$ cat src/rtl/core_pkg.sv
`default_nettype none
// ---------------------------------------------------------------------------
// core_pkg : TOY opcode/state types and instruction decode helpers. Rev 1.0
// ---------------------------------------------------------------------------
package core_pkg;

    typedef enum logic [3:0] {
        OP_HALT = 4'h0, OP_ADD = 4'h1, OP_SUB = 4'h2, OP_AND = 4'h3,
        OP_XOR  = 4'h4, OP_SHL = 4'h5, OP_SHR = 4'h6, OP_LDA = 4'h7,
        OP_LD   = 4'h8, OP_ST  = 4'h9, OP_LDI = 4'hA, OP_STI = 4'hB,
        OP_BZ   = 4'hC, OP_BP  = 4'hD, OP_JR  = 4'hE, OP_JAL = 4'hF
    } opcode_t;

    typedef enum logic [0:0] {
        ST_RUN    = 1'b0,
        ST_HALTED = 1'b1
    } state_t;

    localparam int REG_AW = 4;

    function automatic opcode_t instr_op(input logic [15:0] instr);
        return opcode_t'(instr[15:12]);
    endfunction

    function automatic logic [3:0] instr_rd(input logic [15:0] instr);
        return instr[11:8];
    endfunction

    function automatic logic [3:0] instr_rs(input logic [15:0] instr);
        return instr[7:4];
    endfunction

    function automatic logic [3:0] instr_rt(input logic [15:0] instr);
        return instr[3:0];
    endfunction

    function automatic logic [7:0] instr_imm(input logic [15:0] instr);
        return instr[7:0];
    endfunction

    function automatic logic is_alu(input opcode_t op);
        return (op >= OP_ADD) && (op <= OP_SHR);
    endfunction

    // Stores and branches read d through port 0 instead of s.
    function automatic logic uses_port0(input opcode_t op);
        return is_alu(op) || (op == OP_ST) || (op == OP_STI) ||
               (op == OP_BZ) || (op == OP_BP) || (op == OP_JR);
    endfunction

    function automatic logic uses_port1(input opcode_t op);
        return is_alu(op) || (op == OP_LDI) || (op == OP_STI);
    endfunction

    function automatic logic writes_rd(input opcode_t op);
        return is_alu(op) || (op == OP_LDA) || (op == OP_LD) ||
               (op == OP_LDI) || (op == OP_JAL);
    endfunction

endpackage
`default_nettype wire

$ cat src/rtl/core_scoreboard.sv
`default_nettype none
// ---------------------------------------------------------------------------
// core_scoreboard : pending-write busy bits with set/clear and lookups. Rev 1.0
// ---------------------------------------------------------------------------
module core_scoreboard #(
    parameter int NUM_WB = 2
) (
    input  logic                clk_i,
    input  logic                arst_i,
    input  logic                set_en_i,
    input  logic [3:0]          set_addr_i,
    input  logic [NUM_WB-1:0]   clr_en_i,
    input  logic [4*NUM_WB-1:0] clr_addr_i,
    input  logic [3:0]          chk0_addr_i,
    input  logic [3:0]          chk1_addr_i,
    output logic                chk0_busy_o,
    output logic                chk1_busy_o,
    output logic [15:0]         busy_o
);

    logic [15:0] busy_q;
    logic [15:0] busy_d;

    // Set is applied after the clears so a same-edge set/clear leaves it busy.
    always_comb begin
        busy_d = busy_q;
        for (int k = 0; k < NUM_WB; k++) begin
            if (clr_en_i[k]) begin
                busy_d[clr_addr_i[k*4 +: 4]] = 1'b0;
            end
        end
        if (set_en_i) begin
            busy_d[set_addr_i] = 1'b1;
        end
        busy_d[0] = 1'b0;
    end

    always_ff @(posedge clk_i or posedge arst_i) begin
        if (arst_i) begin
            busy_q <= '0;
        end else begin
            busy_q <= busy_d;
        end
    end

    assign chk0_busy_o = busy_q[chk0_addr_i];
    assign chk1_busy_o = busy_q[chk1_addr_i];
    assign busy_o      = busy_q;

endmodule
`default_nettype wire

$ cat src/rtl/core_id.sv
`default_nettype none
// ---------------------------------------------------------------------------
// core_id : TOY decode/operand-read stage with scoreboard, HALT and flush. Rev 1.0
// ---------------------------------------------------------------------------
module core_id
    import core_pkg::*;
#(
    parameter int NUM_WB = 2
) (
    input  logic                clk_i,
    input  logic                arst_i,
    input  logic                if_valid_i,
    output logic                if_ready_o,
    input  logic [15:0]         if_instr_i,
    input  logic [7:0]          if_pc_i,
    input  logic                flush_i,
    input  logic                resume_i,
    output logic [3:0]          arf_raddr0_o,
    input  logic [15:0]         arf_rdata0_i,
    output logic [3:0]          arf_raddr1_o,
    input  logic [15:0]         arf_rdata1_i,
    output logic                ex_valid_o,
    input  logic                ex_ready_i,
    output logic [3:0]          ex_op_o,
    output logic [3:0]          ex_rd_o,
    output logic                ex_wen_o,
    output logic [15:0]         ex_a_o,
    output logic [15:0]         ex_b_o,
    output logic [7:0]          ex_imm_o,
    output logic [7:0]          ex_pc_o,
    input  logic [NUM_WB-1:0]   wb_en_i,
    input  logic [4*NUM_WB-1:0] wb_addr_i,
    output logic                halted_o
);

    state_t      state_q, state_d;
    logic        slot_valid_q, slot_valid_d;
    logic [15:0] slot_instr_q, slot_instr_d;
    logic [7:0]  slot_pc_q, slot_pc_d;

    opcode_t     op;
    logic [3:0]  rd;
    logic        running;
    logic        src0_busy, src1_busy;
    logic [15:0] busy;
    logic        hazard;
    logic        issue;
    logic        accept;
    logic        halt_go;

    assign op      = instr_op(slot_instr_q);
    assign rd      = instr_rd(slot_instr_q);
    assign running = (state_q == ST_RUN);

    // Unused ports read R0, which is never busy, so the hazard needs no use mask.
    assign arf_raddr0_o = is_alu(op)     ? instr_rs(slot_instr_q) :
                          uses_port0(op) ? rd : 4'd0;
    assign arf_raddr1_o = uses_port1(op) ? instr_rt(slot_instr_q) : 4'd0;

    assign ex_wen_o = writes_rd(op) && (rd != 4'd0);
    assign hazard   = src0_busy || src1_busy || (ex_wen_o && busy[rd]);

    assign ex_valid_o = slot_valid_q && running && !hazard && (op != OP_HALT) && !flush_i;
    assign issue      = ex_valid_o && ex_ready_i;
    assign if_ready_o = running && !flush_i && (!slot_valid_q || issue);
    assign accept     = if_valid_i && if_ready_o;
    assign halt_go    = slot_valid_q && running && (op == OP_HALT) && !flush_i;

    assign ex_op_o  = op;
    assign ex_rd_o  = rd;
    assign ex_a_o   = arf_rdata0_i;
    assign ex_b_o   = arf_rdata1_i;
    assign ex_imm_o = instr_imm(slot_instr_q);
    assign ex_pc_o  = slot_pc_q;
    assign halted_o = (state_q == ST_HALTED);

    always_comb begin
        slot_valid_d = slot_valid_q;
        slot_instr_d = slot_instr_q;
        slot_pc_d    = slot_pc_q;
        state_d      = state_q;
        if (flush_i) begin
            slot_valid_d = 1'b0;
        end else if (accept) begin
            slot_valid_d = 1'b1;
            slot_instr_d = if_instr_i;
            slot_pc_d    = if_pc_i;
        end else if (issue || halt_go) begin
            slot_valid_d = 1'b0;
        end
        case (state_q)
            ST_RUN:    if (halt_go) state_d = ST_HALTED;
            ST_HALTED: if (resume_i || flush_i) state_d = ST_RUN;
            default:   state_d = ST_RUN;
        endcase
    end

    always_ff @(posedge clk_i or posedge arst_i) begin
        if (arst_i) begin
            state_q      <= ST_RUN;
            slot_valid_q <= 1'b0;
            slot_instr_q <= '0;
            slot_pc_q    <= '0;
        end else begin
            state_q      <= state_d;
            slot_valid_q <= slot_valid_d;
            slot_instr_q <= slot_instr_d;
            slot_pc_q    <= slot_pc_d;
        end
    end

    core_scoreboard #(
        .NUM_WB(NUM_WB)
    ) u_sb (
        .clk_i      (clk_i),
        .arst_i     (arst_i),
        .set_en_i   (issue && ex_wen_o),
        .set_addr_i (rd),
        .clr_en_i   (wb_en_i),
        .clr_addr_i (wb_addr_i),
        .chk0_addr_i(arf_raddr0_o),
        .chk1_addr_i(arf_raddr1_o),
        .chk0_busy_o(src0_busy),
        .chk1_busy_o(src1_busy),
        .busy_o     (busy)
    );

endmodule
`default_nettype wire

$ cat config.mk
export PLATFORM = asap7
export DESIGN_NAME = core_id
export DESIGN_NICKNAME = d
export VERILOG_FILES = /design/src/rtl/core_pkg.sv /design/src/rtl/core_scoreboard.sv /design/src/rtl/core_id.sv
export SDC_FILE = /design/constraint.sdc
export NUM_CORES = 1
export LEC_CHECK = 0
export ABC_AREA = 1
export BUFFER_PORTS_ARGS = -buffer_cell BUFx4_ASAP7_75t_R
export CAP_MARGIN = 40
export CORE_MARGIN = 2
export CORE_UTILIZATION = 58
export CORNER = WC
export CTS_CLUSTER_DIAMETER = 25
export CTS_CLUSTER_SIZE = 40
export DETAILED_ROUTE_END_ITERATION = 8
export GPL_TIMING_DRIVEN = 0
export HOLD_SLACK_MARGIN = 12.0
export PLACE_DENSITY = 0.95
export SKIP_LAST_GASP = 1
export SLEW_MARGIN = 40
export SYNTH_ARGS = -nofsm -noshare
export SYNTH_HDL_FRONTEND = slang
export SYNTH_HIERARCHICAL = 1
export SYNTH_MINIMUM_KEEP_SIZE = 0
export SYNTH_SLANG_ARGS = --single-unit
$ cat constraint.sdc
# times in ps, capacitances in fF
create_clock -name clk_i -period 1375 [get_ports clk_i]
set_input_delay 0 -clock clk_i [delete_from_list [all_inputs] [get_ports clk_i]]
set_output_delay 0 -clock clk_i [all_outputs]
set_load 5 [all_outputs]
Word-level counts from Yosys, hierarchy flattened
Cells that the tools add are included.
{"block": "totals", "ff_bits": 41}
{"block": "classes", "n_lt_le_gt_ge": 10, "eq_ne": 9, "n_mux": 24, "bitwise_logic": 7, "n_reduce_logical": 41}
{"cell": "$mux 16", "count": 3}
{"cell": "$and 16x16->16", "count": 2}
{"cell": "$eq 4x4->1 const B", "count": 8}
{"cell": "$not 16->16", "count": 2}
{"cell": "$lt 4x5->1 const B", "count": 5}
{"cell": "$logic_and 1x1->1", "count": 17}
{"cell": "$ge 4x1->1 const B", "count": 4}
{"cell": "$logic_or 1x1->1", "count": 16}
{"cell": "$or 16x16->16", "count": 1}
{"cell": "$bmux 1 s4", "count": 3}
{"cell": "$demux 1 s4", "count": 3}
{"cell": "$mux 4", "count": 3}
{"cell": "$mux 1", "count": 11}
{"cell": "$reduce_bool 4->1", "count": 2}
{"cell": "$eq 4x3->1 const B", "count": 1}
{"cell": "$le 4x3->1 const B", "count": 1}
{"cell": "$logic_not 4->1", "count": 1}
{"cell": "$logic_not 1->1", "count": 3}
{"cell": "$reduce_bool 3->1", "count": 1}
{"cell": "$not 1->1", "count": 2}
{"cell": "$pmux 1 s2", "count": 1}
{"cell": "$reduce_and 2->1", "count": 1}

Logic depth before layout (Yosys ltp)
Gate-level depths: netlist of run 1.
{"block": "depth", "word_depth": 23, "depth_mapped": 22}

By module
Netlist of run 1, hierarchy kept.
{"mod": "core_id", "instances": 1, "cells_per_inst": 277, "area_each_um2": 37.456, "seq_area_each_um2": 9.856}
{"mod": "core_scoreboard", "instances": 1, "cells_per_inst": 182, "area_each_um2": 21.608, "seq_area_each_um2": 5.686}

Worst setup path before layout of run 1
No wires, ideal clock.
{"block": "synth_timing", "path_type": "reg2reg", "from": "reg slot_instr_q[14]", "to": "reg u_sb.busy_q[10] (netlist: u_sb/busy_o[10])", "setup_ps": 39.9, "arrival_ps": 782.9, "setup_slack_ps": 552.2, "path_stages_with_launch": 21, "path_buffers": 1, "synth_period_minus_slack_ps": 822.8, "path_cell_list": "DFFASRHQNx1 -> NOR3x1 -> INVx1 -> AND3x1 -> AO21x1 -> AND2x2 -> BUFx12f -> INVx11 -> NAND2x1 -> AO21x1 -> NAND2x1 -> OAI21x1 -> NAND2x2 -> NOR2x1 -> AND3x1 -> INVx1 -> AOI21x1 -> AND3x1 -> INVx1 -> OR3x1 -> OAI22x1"}
{"block": "synth_via", "word_cells_on_any_way": 42}
{"item": "from (decl)", "line_no": "core_id.sv:38", "source": "logic [15:0] slot_instr_q, slot_instr_d;"}
{"item": "from (signal assigned)", "line_no": "core_id.sv:107", "source": "slot_instr_q <= slot_instr_d;"}
{"item": "$ge 4x1->1 or $le 4x3->1 (tied branches)", "line_no": "core_pkg.sv:42", "source": "return (op >= OP_ADD) && (op <= OP_SHR);"}
{"item": "$logic_and 1x1->1", "line_no": "core_pkg.sv:42"}
{"item": "$logic_or 1x1->1", "line_no": "core_pkg.sv:52", "source": "return is_alu(op) || (op == OP_LDI) || (op == OP_STI);"}
{"item": "$logic_or 1x1->1 *", "line_no": "core_pkg.sv:52"}
{"item": "$mux 4 *", "line_no": "core_id.sv:58", "source": "assign arf_raddr1_o = uses_port1(op) ? instr_rt(slot_instr_q) : 4'd0;"}
{"item": "net arf_raddr1_o[0]", "line_no": "core_id.sv:20", "source": "output logic [3:0] arf_raddr1_o,"}
{"item": "$bmux 1 s4 *", "line_no": "core_scoreboard.sv:47", "source": "assign chk1_busy_o = busy_q[chk1_addr_i];"}
{"item": "$mux 1 (not written as such) *", "line_no": "core_scoreboard.sv:47"}
{"item": "net src1_busy", "line_no": "core_id.sv:44", "source": "logic src0_busy, src1_busy;"}
{"item": "$logic_or 1x1->1 * (2 in a row)", "line_no": "core_id.sv:61", "source": "assign hazard = src0_busy || src1_busy || (ex_wen_o && busy[rd]);"}
{"item": "$logic_not 1->1 *", "line_no": "core_id.sv:63", "source": "assign ex_valid_o = slot_valid_q && running && !hazard && (op != OP_HALT) && !flush_i;"}
{"item": "$logic_and 1x1->1 * (3 in a row)", "line_no": "core_id.sv:63"}
{"item": "net ex_valid_o", "line_no": "core_id.sv:22", "source": "output logic ex_valid_o,"}
{"item": "$logic_and 1x1->1 *", "line_no": "core_id.sv:64", "source": "assign issue = ex_valid_o && ex_ready_i;"}
{"item": "$logic_and 1x1->1 *", "line_no": "core_id.sv:117", "source": ".set_en_i (issue && ex_wen_o),"}
{"item": "$mux 16 *", "line_no": "core_scoreboard.sv:32", "source": "if (set_en_i) begin"}
{"item": "net u_sb.busy_d[10]", "line_no": "core_scoreboard.sv:22", "source": "logic [15:0] busy_d;"}
{"item": "to (signal assigned)", "line_no": "core_scoreboard.sv:42", "source": "busy_q <= busy_d;"}
{"item": "to (decl)", "line_no": "core_scoreboard.sv:21", "source": "logic [15:0] busy_q;"}
Mark *: on every way through the listed nets, which the timed path passes. The rest lies on a longest branch. The select of a mux whose other input is x is not followed.
A chain may end at the register's enable or synchronous reset.

Final worst setup path of run 1
{"block": "layout_timing", "from": "reg slot_instr_q[15]", "to": "out if_ready_o"}
{"block": "layout_via", "word_cells_on_any_way": 42}
{"item": "$ge 4x1->1 or $le 4x3->1 (tied branches)", "line_no": "core_pkg.sv:42"}
{"item": "$logic_and 1x1->1", "line_no": "core_pkg.sv:42"}
{"item": "$logic_or 1x1->1", "line_no": "core_pkg.sv:52"}
{"item": "$logic_or 1x1->1 *", "line_no": "core_pkg.sv:52"}
{"item": "$mux 4 *", "line_no": "core_id.sv:58"}
{"item": "$bmux 1 s4 *", "line_no": "core_scoreboard.sv:47"}
{"item": "$mux 1 (not written as such) *", "line_no": "core_scoreboard.sv:47"}
{"item": "net src1_busy", "line_no": "core_id.sv:44"}
{"item": "$logic_or 1x1->1 * (2 in a row)", "line_no": "core_id.sv:61"}
{"item": "$logic_not 1->1 *", "line_no": "core_id.sv:63"}
{"item": "$logic_and 1x1->1 * (3 in a row)", "line_no": "core_id.sv:63"}
{"item": "$logic_and 1x1->1 *", "line_no": "core_id.sv:64"}
{"item": "$logic_or 1x1->1 *", "line_no": "core_id.sv:65", "source": "assign if_ready_o = running && !flush_i && (!slot_valid_q || issue);"}
{"item": "$logic_and 1x1->1 *", "line_no": "core_id.sv:65"}
{"item": "to (decl)", "line_no": "core_id.sv:13", "source": "output logic if_ready_o,"}
Marks and branches as above.

==> results of run 1 <==
## layer usage
layer  wire length (um)  global-route usage, %  up-vias
M1                    -                      -     1906
M2                  518                  21.47     2908
M3                 1068                  27.68      673
M4                  290                  5.207      156
M5                  163                  5.882        2
M6                    0                0.03097        2
M7                    2                 0.1751        -
## power groups by stage
stage	combinational (mW)	clock [mW]	sequential [mW]
floorplan	0.0965	0	0.0360
global placement	0.121	0	0.0370
detailed placement	0.124	0	0.0372
CTS	0.130	0.0153	0.0365
global route	0.138	0.0164	0.0373
finish	0.134	0.0162	0.0372
## flip-flops by register name (all words and copies together), names as in the netlist
register	cells
halted_o	1
slot_instr_q	16
ex_pc_o	8
slot_valid_q	1
u_sb/busy_o	15
## how the worst max path moves through the flow
stage | depth (start not counted) | from | to
CTS | 21 | slot_instr_q[15] | if_ready_o
global route | 21 | slot_instr_q[15] | if_ready_o
floorplan | 20 | slot_instr_q[14] | u_sb/busy_o[10]
global placement | 20 | slot_instr_q[15] | u_sb/busy_o[6]
finish | 21 | slot_instr_q[15] | if_ready_o
detailed placement | 20 | slot_instr_q[15] | u_sb/busy_o[6]
## cell usage after synthesis (all sizes together) (3+ instances only)
library cell	count	area [sq um]
OA21	3	0.3062
AND3	12	1.050
OAI21	44	5.132
OAI22	16	2.333
NAND3	26	6.663
DFFASRHQN	41	15.54
OR3	4	0.3499
AOI21	23	2.683
NAND2	60	6.532
AO32	5	0.5832
NOR2	39	3.412
INV	79	4.010
AO21	20	1.750
BUF	55	5.876
AND2	24	2.100
## cells by family (layout without fill, tap and decap cells)
logic type             Yosys count  after routing  share of synthesized area [%]
flip-flops                      41             41                          26.31
other                            3             42                         0.2222
buffers and inverters          134            365                          16.74
AND/OR/NAND/NOR                169            169                          34.78
AO/OA/AOI/OAI                  112            112                          21.95
## area by class of cell
cell class | instances | area share, %
multi-input cells | 281 | 40.32
plain buffers | 55 | 7.070
well taps | 72 | 2.526
repair buffers | 223 | 23.46
tie cells | 42 | 2.211
clock buffers | 6 | 0.6842
clock inverters | 2 | 0.1754
inverters | 79 | 4.860
flip-flops and latches | 41 | 18.70
## per-stage QoR
step | std cells | util [%]
2_1_floorplan | 498 | -
3_3_place_gp | 676 | 75.89
3_5_place_dp | 678 | 76.20
4_1_cts | 801 | 85.57
5_1_grt | 801 | 85.59
6_report | 801 | 85.59
## worst max-delay path, delay by kind of cell (launching register included)
kind / cells / cell delay (ps)
and+or+nand+nor: 8 / 308
buffers and inverters: 7 / 238
AOI/OAI and AO/OA: 6 / 181
DFF: 1 / 139
## what timing repair did
action | in CTS | in global routing
endpoints found under the hold margin | 79 | 0
hold buffers | 115 | 0
endpoints found under the setup margin | 0 | 0
==> flow_metrics.py, run 1 <==
metrics = {
    "outcome": {
        "status": "completed",
    },
    "route": {
        "ant_nets": 0,
        "wl_um": 2043,
        "drc": 0,
        "first_pass_iters": 5,
        "vias": 5647,
        "via_per_inst": 7.050,
        "drt_iter0_drc": 98,
        "post_drt_wl_per_cell_um": 2.551,
    },
    "cts": {
        "clk_pin_slew_worst_paths_ps": 77,
        "cts_max_path_buffers": 2,
        "clock_sinks": 41,
        "cts_buffers": 5,
        "cts_tree": "done",
        "cts-resized-gates": 0,
        "clk_latency_ps": 92,
        "cts_setup_buffers": 0,
        "cts_root_buf": "BUFx2",
        "ctsHtreeMaxLevel": 2,
    },
    "sta": {
        "fin_ws_ps": 400.3,
        "fin_skew_ps": 15.84,
        "grt_setup_unrepaired": "no",
        "setup_viol": 0,
        "finalCriticalPeriod_ps": 974.7,
        "slew_headroom_pct": 61.14,
        "hold_viol": 0,
        "holdWs_ps": 15.15,
        "finalSetupTns_ps": 0,
        "tightest_slew_ps": 124.3,
        "period_share_pct": 70.89,
        "finalMaxSlewViolations": 0,
        "fmax_ghz": 1.026,
    },
    "cells_and_area": {
        "final_area_sq_um": 83.11,
        "fillers": 339,
        "layout_commonest_cell": "BUFx2",
        "areaGrowthSynthToFinish_pct": 40.70,
        "most-common-layout-cells": "161 x BUFx2, 106 x BUFx4, 69 x INVx1",
        "multi_input_area_sq_um": 33.50,
        "drive_gt1_share_pct": 50.21,
        "fin_nets": 800,
        "antennaDiodeCount": 0,
        "regArea_sq_um": 15.54,
    },
    "place": {
        "post_dp_cell_area_sq_um": 73.99,
        "io_buffers": 106,
        "place.gp.congestion": 0.6042,
        "pre_cts_ws_ps": 534.7,
        "hpwl_um": 1264,
    },
    "min_path": {
        "min_from": "wb_addr_i[2]",
        "min_path_type": "input port to flip-flop",
        "hold_path_depth": 5,
        "min_to": "u_sb/busy_o[5]",
    },
    "critical_path": {
        "regToRegSetupSlack_ps": 434,
        "slowest_stage": "DFFASRHQNx1",
        "rr_startpoint": "slot_instr_q[15]",
        "reg2regPathDepth": 21,
        "crit_type": "flip-flop to primary output",
        "cp_cell_sequence": "AND4x1, INVx1, AND3x1, AO21x1, AND2x2, BUFx12f, INVx11, AOI21x1, NAND2x1, AOI21x1, OAI21x1, NAND2x2, NOR2x1, AND3x1, INVx1, AOI21x1, NAND2x1, AOI21x1, BUFx6f, BUFx16f, BUFx4",
        "end_kind": "primary output",
        "cpMostUsedCell": "AOI21x1",
        "crit_fanout": 10,
        "cp.required_ps": 1375,
        "arrival_ps": 975,
        "r2r-end": "u_sb/busy_o[13]",
        "slowest_delay_ps": 139,
        "cp-start-kind": "flip-flop",
    },
    "floorplanning": {
        "dieWidth_um": 14.09,
        "start_util_pct": 60.83,
        "die_y_um": 14.09,
        "rows": 36,
        "io_pins": 140,
        "core_area_sq_um": 97.10,
        "die_area_sq_um": 198.6,
    },
    "grt": {
        "grt_overflow_total": 0,
        "grt_pass1_wl_um": 3063,
        "track_usage_pct": 12.43,
        "grt_pass1_vias": 5377,
        "grt_max_degree": 16,
    },
    "yosys": {
        "synth_area_per_cell_sq_um": 0.1287,
        "ys_warn_count": 33,
        "synth-seq-cells": 41,
        "synth_flop_cell": "DFFASRHQNx1",
        "yosysSeqAreaShare_pct": 26.31,
        "netlist_area_sq_um": 59.06,
        "netlist_instances": 459,
        "synthDistinctLibCells": 31,
        "ys_async_sr_fraction_pct": 100.0,
    },
    "power": {
        "comb_power_share_pct": 71.5,
        "power.switching_uw": 96.06,
        "clkPwrFrac_pct": 8.7,
        "power.density_nw_per_um2": 2253,
        "p_leak_nw": 953.0,
        "total_power_uw": 187.3,
        "power.internal_uw": 90.24,
        "p_sw_share_pct": 51.30,
        "peakVddDrop_mv": 1.263,
        "p_seq_share_pct": 19.9,
    },
    "flow_run": {
        "cap_violations": 0,
    },
}
Power figures use the tool's default switching activity.
==> inputs of run 2 (changes only) <==
--- a/config.mk
+++ b/config.mk
@@ -9,14 +9,14 @@
 export BUFFER_PORTS_ARGS = -buffer_cell BUFx4_ASAP7_75t_R
 export CAP_MARGIN = 40
 export CORE_MARGIN = 2
-export CORE_UTILIZATION = 58
+export CORE_UTILIZATION = 54
 export CORNER = WC
 export CTS_CLUSTER_DIAMETER = 25
 export CTS_CLUSTER_SIZE = 40
 export DETAILED_ROUTE_END_ITERATION = 8
 export GPL_TIMING_DRIVEN = 0
 export HOLD_SLACK_MARGIN = 12.0
-export PLACE_DENSITY = 0.95
+export PLACE_DENSITY = 0.93
 export SKIP_LAST_GASP = 1
 export SLEW_MARGIN = 40
 export SYNTH_ARGS = -nofsm -noshare
==> constraint.sdc (replaced) <==
# times in ps, capacitances in fF
create_clock -name clk_i -period 910 [get_ports clk_i]
set_input_delay 0 -clock clk_i [delete_from_list [all_inputs] [get_ports clk_i]]
set_output_delay 0 -clock clk_i [all_outputs]
set_load 5 [all_outputs]
==> flow_metrics.py, run 2 (synthesized netlist as in run 1, its figures left out) <==
metrics = {
    "cells_and_area": {
        "areaGrowthSynthToFinish_pct": 43.05,
        "largest-register": "slot_instr_q",
        "drive_gt1_share_pct": 51.55,
        "final_cells": 819,
        "fillers": 387,
        "largest_reg_flops": 16,
        "layout_commonest_cell": "BUFx2",
        "final_area_sq_um": 84.49,
        "most-common-layout-cells": "175 x BUFx2, 106 x BUFx4, 68 x INVx1",
        "fin_nets": 814,
        "antennaDiodeCount": 0,
    },
    "grt": {
        "grt_pass1_vias": 5161,
        "grt_pass1_wl_um": 2880,
        "grt_overflow_total": 0,
        "track_usage_pct": 10.84,
        "grt_max_degree": 16,
    },
    "min_path": {
        "min_from": "ex_ready_i",
        "hold_path_depth": 6,
        "min_to": "slot_valid_q",
        "min_path_type": "input port to flip-flop",
    },
    "cts": {
        "cts_tree": "done",
        "cts_root_buf": "BUFx2",
        "clock_sinks": 41,
        "cts_max_path_buffers": 2,
        "clk_pin_slew_worst_paths_ps": 67,
        "ctsHtreeMaxLevel": 2,
        "cts_buffers": 5,
        "clk_latency_ps": 88,
    },
    "route": {
        "wl_um": 2058,
        "drt_iter0_drc": 120,
        "wl_m2_um": 547,
        "via_per_inst": 6.779,
        "drc": 0,
        "post_drt_wl_per_cell_um": 2.513,
        "first_pass_iters": 4,
        "ant_nets": 0,
        "m4WireLength_um": 307,
        "wl_m3_um": 1082,
        "vias": 5552,
    },
    "power": {
        "power.density_nw_per_um2": 3431,
        "peakVddDrop_mv": 1.929,
        "p_leak_nw": 977.2,
        "total_power_uw": 289.9,
    },
    "sta": {
        "slew_headroom_pct": 57.50,
        "finalMaxSlewViolations": 0,
        "tightest_slew_ps": 136.0,
        "fin_skew_ps": 14.14,
        "finalCriticalPeriod_ps": 912.1,
        "fin_ws_ps": -2.094,
        "fmax_ghz": 1.096,
        "setup_viol": 1,
        "hold_viol": 0,
        "period_share_pct": 100.2,
    },
    "floorplanning": {
        "rows": 38,
        "dieWidth_um": 14.46,
        "core_area_sq_um": 106.4,
        "io_pins": 140,
        "die_area_sq_um": 209.0,
        "die_y_um": 14.46,
        "start_util_pct": 55.52,
    },
    "critical_path": {
        "crit_buf_inv": 8,
        "r2r-end": "slot_instr_q[0]",
        "rr_startpoint": "slot_instr_q[14]",
        "cp-start-kind": "flip-flop",
        "cp.required_ps": 970,
        "slowest_stage": "DFFASRHQNx1",
        "crit_family": "simple AND/OR/NAND/NOR gates",
        "slowest_delay_ps": 125,
        "crit_type": "flip-flop to flip-flop",
        "end_kind": "flip-flop",
        "regToRegSetupSlack_ps": -2,
        "crit_fanout": 8,
        "reg2regPathDepth": 24,
        "arrival_ps": 972,
        "cpMostUsedCell": "AOI21x1",
        "cp_cell_sequence": "AND4x2, INVx1, AND3x1, AO21x2, AND2x2, BUFx12f, INVx11, AOI21x1, NAND2x1, AOI21x1, OAI21x1, NAND2x2, NOR2x1, AND3x1, INVx1, AOI21x1, NAND2x1, AOI21x1, BUFx6f, BUFx2, NAND3x1, BUFx2, NAND2x1, BUFx2",
    },
    "flow_run": {
        "cap_violations": 0,
    },
    "place": {
        "io_buffers": 106,
        "pre_cts_ws_ps": 77.30,
        "hpwl_um": 1234,
        "place.gp.congestion": 0.5952,
        "post_dp_cell_area_sq_um": 74.11,
        "placedCellCount": 682,
    },
    "outcome": {
        "violations": "setup timing",
        "status": "finished with violations",
    },
}
run 2: worst register-to-register path: stages, from the launching register on:
cell and delay [ps]:
DFFASRHQNx1 125, AND4x2 71, INVx1 22, AND3x1 41, AO21x2 54, AND2x2 43, BUFx12f 35, INVx11 21
AOI21x1 19, NAND2x1 26, AOI21x1 21, OAI21x1 30, NAND2x2 17, NOR2x1 15, AND3x1 47, INVx1 23
AOI21x1 34, NAND2x1 25, AOI21x1 25, BUFx6f 32, BUFx2 48, NAND3x1 24, BUFx2 35, NAND2x1 21
BUFx2 33
run 2: power breakdown:
part / internal [mW] / switching (mW)
Clock: 0.0138 / 0.0147
Sequential: 0.0462 / 0.00937
Combinational: 0.0840 / 0.121
run 2: per-stage QoR:
step	utilization (%)	hold WS (ps)	TNS, ps
floorplan	-	9.399	0
global placement	69.38	48.75	0
detailed placement	69.67	35.63	0
CTS	78.41	12.83	0
global route	79.43	18.26	-43.23
finish	79.43	19.22	-2.094
run 2: final cells by class:
| cell class | count | area (sq um) | share of cell area, % |
|---|---|---|---|
| repair buffers | 237 | 20.51 | 24.28 |
| flip-flops and latches | 41 | 15.54 | 18.40 |
| clock buffers | 8 | 0.9185 | 1.087 |
| well taps | 76 | 2.216 | 2.623 |
| tie cells | 42 | 1.837 | 2.174 |
| plain buffers | 55 | 5.876 | 6.954 |
| inverters | 79 | 4.053 | 4.797 |
| multi-input cells | 281 | 33.53 | 39.69 |
run 2: worst max path at each step:
stage | from | endpoint | cells past startpoint
after floorplan | slot_instr_q[14] | u_sb/busy_o[10] | 20
after global placement | slot_instr_q[15] | u_sb/busy_o[6] | 20
after detailed placement | slot_instr_q[15] | u_sb/busy_o[6] | 20
after CTS | slot_instr_q[15] | if_ready_o | 21
after global routing | slot_instr_q[14] | slot_instr_q[0] | 24
final | slot_instr_q[14] | slot_instr_q[0] | 24
run 2: repair_timing:
| action | in CTS | in global routing |
|---|---|---|
| setup buffers | 0 | 11 |
| resized for setup | 0 | 3 |
| hold buffers | 115 | 3 |
| endpoints found under the setup margin | 0 | 37 |
| hold endpoints to repair | 75 | 4 |
run 2: routing by layer:
metal	vias up	global-route usage, %	share of wire (%)
M5	0	4.720	5.9
M4	120	4.688	15
M7	-	0	0
M3	633	23.96	53
M6	0	0	0
M2	2868	19.25	27
M1	1931	-	-
